[src/rtl/io_scff_bank_if.sv]
// Port bundle for io_scff_bank: functional data, scan chain and serial configuration.
// Carries par_o only when IO_SCFF_PARITY_EN is defined.
interface io_scff_bank_if #(
    parameter int WIDTH = 4
);
    logic [WIDTH-1:0] d_i;
    logic             ce_i;
    logic             srst_i;
    logic             se_i;
    logic             si_i;
    logic             so_o;
    logic             scan_done_o;
    logic             cfg_en_i;
    logic             cfg_d_i;
    logic             cfg_q_o;
    logic [WIDTH-1:0] q_o;
`ifdef IO_SCFF_PARITY_EN
    logic             par_o;
`endif

    modport master (
        output d_i, ce_i, srst_i, se_i, si_i, cfg_en_i, cfg_d_i,
        input  so_o, scan_done_o, cfg_q_o, q_o
`ifdef IO_SCFF_PARITY_EN
        , input par_o
`endif
    );

    modport slave (
        input  d_i, ce_i, srst_i, se_i, si_i, cfg_en_i, cfg_d_i,
        output so_o, scan_done_o, cfg_q_o, q_o
`ifdef IO_SCFF_PARITY_EN
        , output par_o
`endif
    );
endinterface

[src/rtl/io_scff_bank.sv]
// WIDTH-bit multi-mode IO scan flop bank with serial mode configuration and scan-length counting.
// Optional registered parity output enabled by defining IO_SCFF_PARITY_EN.
module io_scff_bank #(
    parameter int WIDTH = 4,
    parameter int CNT_W = 6
) (
    input  logic          clk_i,
    input  logic          clr_i,
    io_scff_bank_if.slave bus
);
    localparam logic [CNT_W-1:0] LAST_CNT = CNT_W'(WIDTH - 1);

    logic [WIDTH-1:0] data_q;
    logic [WIDTH-1:0] data_next;
    logic [WIDTH:0]   shift_ext;
    logic [3:0]       cfg;
    logic [2:0]       mode;
    logic             inv;
    logic             use_reg;
    logic [CNT_W-1:0] scan_cnt;
    logic             scan_done;

    assign mode      = cfg[2:0];
    assign inv       = cfg[3];
    assign use_reg   = (mode == 3'd1) || (mode == 3'd2) || (mode == 3'd3);
    // Extending by one bit keeps the shift expression valid for WIDTH=1.
    assign shift_ext = {data_q, bus.si_i};

    // NOTE: data_next is defaulted on entry so every path assigns it and no latch is inferred.
    always_comb begin
        data_next = bus.d_i;
        if (bus.se_i) begin
            data_next = shift_ext[WIDTH-1:0];
        end else begin
            case (mode)
                3'd2:    if (!bus.ce_i) data_next = data_q;
                3'd3:    if (bus.srst_i) data_next = '0;
                default: data_next = bus.d_i;
            endcase
        end
    end

    // NOTE: state registers use non-blocking assignments so all flops sample pre-edge values together.
    always_ff @(posedge clk_i or posedge clr_i) begin
        if (clr_i) begin
            data_q    <= '0;
            cfg       <= 4'b0000;
            scan_cnt  <= '0;
            scan_done <= 1'b0;
        end else begin
            data_q <= data_next;
            if (bus.cfg_en_i) cfg <= {cfg[2:0], bus.cfg_d_i};
            if (!bus.se_i) begin
                scan_cnt  <= '0;
                scan_done <= 1'b0;
            end else if (scan_cnt == LAST_CNT) begin
                scan_cnt  <= '0;
                scan_done <= 1'b1;
            end else begin
                scan_cnt  <= scan_cnt + CNT_W'(1);
                scan_done <= 1'b0;
            end
        end
    end

    // Inversion touches only the functional output, never the scan path.
    assign bus.q_o         = (use_reg ? data_q : bus.d_i) ^ {WIDTH{inv}};
    assign bus.so_o        = data_q[WIDTH-1];
    assign bus.scan_done_o = scan_done;
    assign bus.cfg_q_o     = cfg[3];

`ifdef IO_SCFF_PARITY_EN
    logic par_q;

    always_ff @(posedge clk_i or posedge clr_i) begin
        if (clr_i) par_q <= 1'b0;
        else       par_q <= ^data_next;
    end

    assign bus.par_o = par_q;
`endif
endmodule

[src/flat_wrapper.sv]
// flat-port wrapper written by rule: the top's interface ports become plain ports
module io_scff_bank_flat 
#(
    parameter int WIDTH = 4,
    parameter int CNT_W = 6
)
  (clk_i, clr_i, bus_d_i, bus_ce_i, bus_srst_i, bus_se_i, bus_si_i, bus_cfg_en_i, bus_cfg_d_i, bus_so_o, bus_scan_done_o, bus_cfg_q_o, bus_q_o);
  io_scff_bank_if #(.WIDTH(WIDTH)) bus_i ();
  input  logic clk_i;
  input  logic clr_i;
  input wire logic [$bits(bus_i.d_i)-1:0] bus_d_i;
  input wire logic [$bits(bus_i.ce_i)-1:0] bus_ce_i;
  input wire logic [$bits(bus_i.srst_i)-1:0] bus_srst_i;
  input wire logic [$bits(bus_i.se_i)-1:0] bus_se_i;
  input wire logic [$bits(bus_i.si_i)-1:0] bus_si_i;
  input wire logic [$bits(bus_i.cfg_en_i)-1:0] bus_cfg_en_i;
  input wire logic [$bits(bus_i.cfg_d_i)-1:0] bus_cfg_d_i;
  output wire logic [$bits(bus_i.so_o)-1:0] bus_so_o;
  output wire logic [$bits(bus_i.scan_done_o)-1:0] bus_scan_done_o;
  output wire logic [$bits(bus_i.cfg_q_o)-1:0] bus_cfg_q_o;
  output wire logic [$bits(bus_i.q_o)-1:0] bus_q_o;
  assign bus_i.d_i = bus_d_i;
  assign bus_i.ce_i = bus_ce_i;
  assign bus_i.srst_i = bus_srst_i;
  assign bus_i.se_i = bus_se_i;
  assign bus_i.si_i = bus_si_i;
  assign bus_i.cfg_en_i = bus_cfg_en_i;
  assign bus_i.cfg_d_i = bus_cfg_d_i;
  assign bus_so_o = bus_i.so_o;
  assign bus_scan_done_o = bus_i.scan_done_o;
  assign bus_cfg_q_o = bus_i.cfg_q_o;
  assign bus_q_o = bus_i.q_o;
  io_scff_bank #(.WIDTH(WIDTH), .CNT_W(CNT_W)) u_core (.clk_i(clk_i), .clr_i(clr_i), .bus(bus_i));
endmodule
[config.mk]
export PLATFORM = asap7
export DESIGN_NAME = io_scff_bank_flat
export DESIGN_NICKNAME = d
export VERILOG_FILES = /design/src/rtl/io_scff_bank_if.sv /design/src/rtl/io_scff_bank.sv /design/src/flat_wrapper.sv
export SDC_FILE = /design/constraint.sdc
export NUM_CORES = 1
export LEC_CHECK = 0
export BUFFER_PORTS_ARGS = -buffer_cell BUFx2_ASAP7_75t_R
export CAP_MARGIN = 15
export CORE_MARGIN = 2
export CORE_UTILIZATION = 50
export CORNER = WC
export CTS_CLUSTER_SIZE = 12
export DETAILED_ROUTE_END_ITERATION = 10
export PLACE_DENSITY = 0.74
export SYNTH_ARGS = -nofsm -noshare
export SYNTH_HDL_FRONTEND = slang
export SYNTH_SLANG_ARGS = --single-unit
[constraint.sdc]
# times in ps, capacitances in fF
create_clock -name clk_i -period 459 [get_ports clk_i]
set_input_delay 91.8 -clock clk_i [delete_from_list [all_inputs] [get_ports clk_i]]
set_output_delay 91.8 -clock clk_i [all_outputs]
set_load 1 [all_outputs]
==> impl_metrics.ini, run 1 <==
[drt]
drt-initial-drc-count = 45
vias_per_cell = 5.47
wirelength_um = 229
ant_nets = 0
dr.pass1.iters = 2
vias = 891
routedWlPerCell_um = 1.40
drc = 0

[cells_and_area]
layout-drive-gt1-share = 0.388
multi_input_area_um2 = 5.96
design_area_um2 = 16.2
final-seq-area_um2 = 5.69
layout_commonest_cell = BUFx2
n_antenna_cell = 0
finalNetCount = 142
fill_cells = 119
syn_to_final_growth_pct = 28.8
final_util = 0.719
final_cell_mix = 21 x BUFx2, 15 x DFFASRHQNx1, 15 x TIEHIx1, 13 x INVx1, 10 x AO21x1

[synth]
synth_xor_area_frac = 0.0811
ys_ff_latch = 15
ys_seq_area_frac = 0.452
synthSimpleGateAreaFrac = 0.213
syn_area_um2 = 12.6
synthAdderAreaFrac = 0
syn_inst = 90
avgSynthCellArea_um2 = 0.140
synth_cell_types = 19
synth_compound_area_frac = 0.180
yosys_warnings = 1
synth_comb_area_leader = simple AND/OR/NAND/NOR gates

[outcome]
outcome = completed

[die]
initial_core_util = 0.558
core_um2 = 22.6
ios = 19
rows = 17
fp.dieH_um = 9.02
die_w_um = 9.02
die_area_um2 = 81.3

[sta]
finClkSkew_ps = 5.73
fin_ws_ps = 4.93
rsz0062_at_grt = true
fmax_mhz = 2200
setup-violations-final = 0
hold_viol_final = 0
hold_slack_ps = 66.0
slew_headroom = 0.401
timing.final.crit_share = 0.989
worst-slew-pin-transition_ps = 192
period_needed_ps = 454
slew_violations = 0

[cts]
insertion_delay_ps = 63
cts_tree = built
clkSinkCount = 15
cts_buffer_depth = 2
cts_buffers = 3
path_clk_slew_ps = 44
htree_num_levels = 1
cts_root_buffer = BUFx2

[place]
gp_congestion = 0.496
port-buffer-count = 18
dpl_cell_area_um2 = 15.4
pre_cts_ws_ps = 58.8
dp_hpwl_um = 183

[pwr]
ir_drop_mv = 2.41
swShare = 0.309
power.internal_uw = 49.7
powerDensity_nw_per_um2 = 4450
p_leak_nw = 153
p_sw_uw = 22.3
seqPwrFrac = 0.382
p_comb_frac = 0.312
pwr-share-clk = 0.306

[flow_run]
max_cap_violations = 0

[global_routing]
grtUsageTotal = 0.0363
overflow = 0
grt_pass1_wl_um = 378
grt_pass1_vias = 861
grt_max_degree = 16

[worst_setup_path]
crit_path_max_fanout = 7
critPathCaptureType = output port
start_kind = flip-flop
crit_arrival_ps = 362
crit_type = flip-flop to output port
cp.required_ps = 367

[hold_path]
hold_class = input port to flip-flop
power by group through the flow:
stage / Combinational, mW / Clock [mW] / Sequential, mW
4_1_cts: 0.0220 / 0.0225 / 0.0275
2_1_floorplan: 0.0142 / 0 / 0.0283
3_5_place_dp: 0.0204 / 0 / 0.0284
5_1_grt: 0.0237 / 0.0234 / 0.0277
3_3_place_gp: 0.0202 / 0 / 0.0283
6_report: 0.0225 / 0.0221 / 0.0275
registers in the layout, summed over array words and instances, names as in the netlist:
| register | cells |
|---|---|
| u_core.scan_cnt | 6 |
| u_core.cfg | 4 |
| u_core.data_q | 4 |
| u_core.bus.scan_done_o | 1 |
critical path, cell delays in order (launching register included):
cell and delay [ps]:
DFFASRHQNx1 122, OA211x2 72, AO21x1 40, XNOR2x1 32, BUFx3 33
synth_stat cells:
library cell,count,area share
AND2x2,2,0.014
AND2x4,1,0.012
AND3x1,7,0.049
AND4x1,1,0.0081
AND5x2,1,0.023
AO21x1,10,0.070
BUFx2,2,0.012
DFFASRHQNx1,15,0.45
INVx1,13,0.045
INVx2,3,0.014
NAND2x1,9,0.063
NOR2x1,2,0.014
OA211x2,4,0.037
OA21x2,9,0.073
OR2x2,1,0.0070
OR4x1,3,0.024
TIEHIx1,1,0.0035
XNOR2x1,4,0.056
XOR2x2,2,0.025
metrics by stage:
step	std cells	total power, mW	setup TNS [ps]
final	163	0.0722	0
after global routing	163	0.0748	-16.1
after CTS	163	0.0720	0
after detailed placement	155	0.0488	0
after global placement	155	0.0485	0
after floorplan	104	0.0425	0
repair_timing:
action	in CTS	in global routing
hold buffers	0	0
setup buffers	4	0
setup endpoints to repair	4	4
pin swaps	3	3
gates resized for setup	2	3
layout make-up:
cell class | count | share of cell area
multi-input combinational | 56 | 0.368
sequential | 15 | 0.351
timing repair buffer | 23 | 0.108
tap | 34 | 0.0612
inverter | 16 | 0.0459
tie | 15 | 0.0405
clock buffer | 4 | 0.0261
final timing paths:
check                                        startpoint                            to  slack (ps)  cells after the start
max in group asynchronous                         clr_i  u_core.data_q[1]$_DFFE_PP0P_         346                      2
setup reg to reg           u_core.scan_cnt[0]$_DFF_PP0_  u_core.scan_cnt[5]$_DFF_PP0_         113                      4
hold / removal                              bus_cfg_d_i     u_core.cfg[0]$_DFFE_PP0P_          66                      4
hold reg to reg            u_core.data_q[1]$_DFFE_PP0P_  u_core.data_q[1]$_DFFE_PP0P_         103                      2
min in group asynchronous                         clr_i  u_core.scan_cnt[4]$_DFF_PP0_          67                      2
setup / recovery              u_core.cfg[2]$_DFFE_PP0P_                    bus_q_o[0]           5                      4
layer usage:
layer | routed length, µm | vias to the layer above | track usage
M3 | 111 | 53 | 0.0720
M1 | - | 353 | -
M6 | 0 | 0 | 0
M4 | 22 | 17 | 0.0205
M5 | 12 | 0 | 0.0119
M7 | 0 | - | 0
M2 | 83 | 468 | 0.0728
cell families (layout without fill, tap and decap cells):
| family | after synthesis | after routing |
|---|---|---|
| AND/OR/NAND/NOR | 27 | 27 |
| AO/OA/AOI/OAI | 23 | 23 |
| buffers and inverters | 18 | 43 |
| flip-flops | 15 | 15 |
| XOR/XNOR | 6 | 6 |
| other | 1 | 15 |
Note: power is estimated with default switching activity, not from simulation.
==> inputs of run 2 (changes only) <==
--- a/config.mk
+++ b/config.mk
@@ -12,6 +12,7 @@
 export CORNER = WC
 export CTS_CLUSTER_SIZE = 12
 export DETAILED_ROUTE_END_ITERATION = 10
+export GPL_TIMING_DRIVEN = 0
 export PLACE_DENSITY = 0.74
 export SYNTH_ARGS = -nofsm -noshare
 export SYNTH_HDL_FRONTEND = slang
==> run 2 against run 1 <==
  * The run now ends with setup timing unresolved
  * Sequential cell count is the same
  * Die area is the same
  * Cell area grew 0.63%
  * Via count grew 4.7%
  * Worst hold slack lost 6.5 ps
==> impl_metrics.ini, run 2 (synthesized netlist as in run 1, its figures left out) <==
[outcome]
outcome = finished, violations left
violations = setup timing

[sta]
tns_ps = -6.91
fmax_mhz = 2170
period_needed_ps = 461
timing.final.crit_share = 1.01
rsz0062_at_grt = true
hold_viol_final = 0
slew_violations = 0
slew_headroom = 0.412
worst-slew-pin-transition_ps = 188
setup-violations-final = 4
finClkSkew_ps = 6.36
fin_ws_ps = -2.42

[hold_path]
hold_class = input port to flip-flop

[cells_and_area]
reg.largest.list = u_core.scan_cnt: 6 flops, u_core.cfg: 4 flops, u_core.data_q: 4 flops
largest_reg_flops = 6
layout-drive-gt1-share = 0.402
n_antenna_cell = 0
syn_to_final_growth_pct = 29.7
finalNetCount = 145
layout_commonest_cell = BUFx2
fin_cells = 166
design_area_um2 = 16.3
top_register = u_core.scan_cnt
final_cell_mix = 24 x BUFx2, 15 x DFFASRHQNx1, 15 x TIEHIx1, 13 x INVx1, 10 x AO21x1
final_util = 0.723

[worst_setup_path]
crit_type = flip-flop to output port
cp.required_ps = 367
critPathCaptureType = output port
critPathMaxStageDelay_ps = 124
crit_path_max_fanout = 7
critPathSlowestCell = DFFASRHQNx1
start_kind = flip-flop
crit_arrival_ps = 370
crit_top_cell = AO21x1
critPathTopFamily = flip-flops
crit_chain = INVx1 > AO21x1 > AO21x1 > XNOR2x1 > BUFx3
path_buf_inv = 2
reg2reg_slack_ps = 110

[drt]
wirelength_um = 227
vias_per_cell = 5.62
ant_nets = 0
routedWlPerCell_um = 1.37
drt-initial-drc-count = 22
drc = 0
dr.pass1.iters = 2
vias = 933

[place]
dp_hpwl_um = 182
port-buffer-count = 17
dpl_cell_area_um2 = 15.4
dp_cells = 155
gp_congestion = 0.500

[pwr]
powerDensity_nw_per_um2 = 4130
ir_drop_mv = 2.04
p_leak_nw = 153

[global_routing]
grt_pass1_wl_um = 379
overflow = 0
grt_pass1_vias = 890
grtUsageTotal = 0.0360
grt_max_degree = 16

[die]
fp.dieH_um = 9.02
core_um2 = 22.6
die_area_um2 = 81.3
ios = 19
die_w_um = 9.02
initial_core_util = 0.558
rows = 17

[cts]
cts_tree = built
clkSinkCount = 15
cts_root_buffer = BUFx2
insertion_delay_ps = 67
path_clk_slew_ps = 48
cts_buffer_depth = 2
cts_buffers = 3
htree_num_levels = 1

[flow_run]
max_cap_violations = 0
run 2: changes by cell type in the layout (fill, tap and decap cells not counted), sizes merged:
cell  delta
BUF      +2
INV      +1
run 2: worst paths after layout:
check	start	to	cells after the start
setup / recovery	u_core.cfg[2]$_DFFE_PP0P_	bus_q_o[3]	5
hold / removal	bus_se_i	u_core.scan_cnt[2]$_DFF_PP0_	3
setup reg to reg	u_core.scan_cnt[0]$_DFF_PP0_	u_core.scan_cnt[5]$_DFF_PP0_	4
hold reg to reg	u_core.scan_cnt[2]$_DFF_PP0_	u_core.bus.scan_done_o$_DFF_PP0_	1
max in group asynchronous	clr_i	u_core.data_q[3]$_DFFE_PP0P_	2
min in group asynchronous	clr_i	u_core.cfg[0]$_DFFE_PP0P_	2
run 2: where the power goes:
group	switching, mW	internal, mW	total (mW)	leakage, nW
registers	0.00282	0.0247	0.0276	33.7
logic	0.00967	0.0130	0.0228	115
clock network	0.0109	0.00616	0.0171	4.24
run 2: metrics by stage:
step | setup slack [ps] | total power [mW] | hold WS, ps
floorplan | 105 | 0.0425 | 100
global placement | 56.5 | 0.0485 | 104
detailed placement | 55.1 | 0.0486 | 105
CTS | -0.967 | 0.0679 | 58.7
global route | -18.2 | 0.0703 | 55.8
finish | -2.42 | 0.0675 | 59.4
run 2: area by class of cell:
type | count | area, µm²
clock inverters | 1 | 0.0875
well taps | 34 | 0.991
inverters | 16 | 0.744
flip-flops and latches | 15 | 5.69
plain buffers | 2 | 0.146
repair buffers | 24 | 1.82
tie cells | 15 | 0.656
fillers | 131 | 6.24
multi-input cells | 56 | 5.96
clock buffers | 3 | 0.219
run 2: worst reg2reg max path, stage by stage, from the launching register on:
cell,delay [ps]
DFFASRHQNx1,126
OR4x1,78
OR2x2,46
XOR2x2,52
AND2x4,27
run 2: what timing repair did:
action,CTS,global route
setup buffers,7,0
endpoints found under the hold margin,0,0
setup endpoints to repair,4,4
gates resized for setup,4,0
pin swaps,4,1
hold buffers,0,0
run 2: per-layer routing:
metal / GRT usage / routed length (µm)
M4: 0.0200 / 23
M2: 0.0683 / 81
M5: 0.0187 / 17
M6: 0 / 0
M7: 0 / 0
M3: 0.0700 / 104
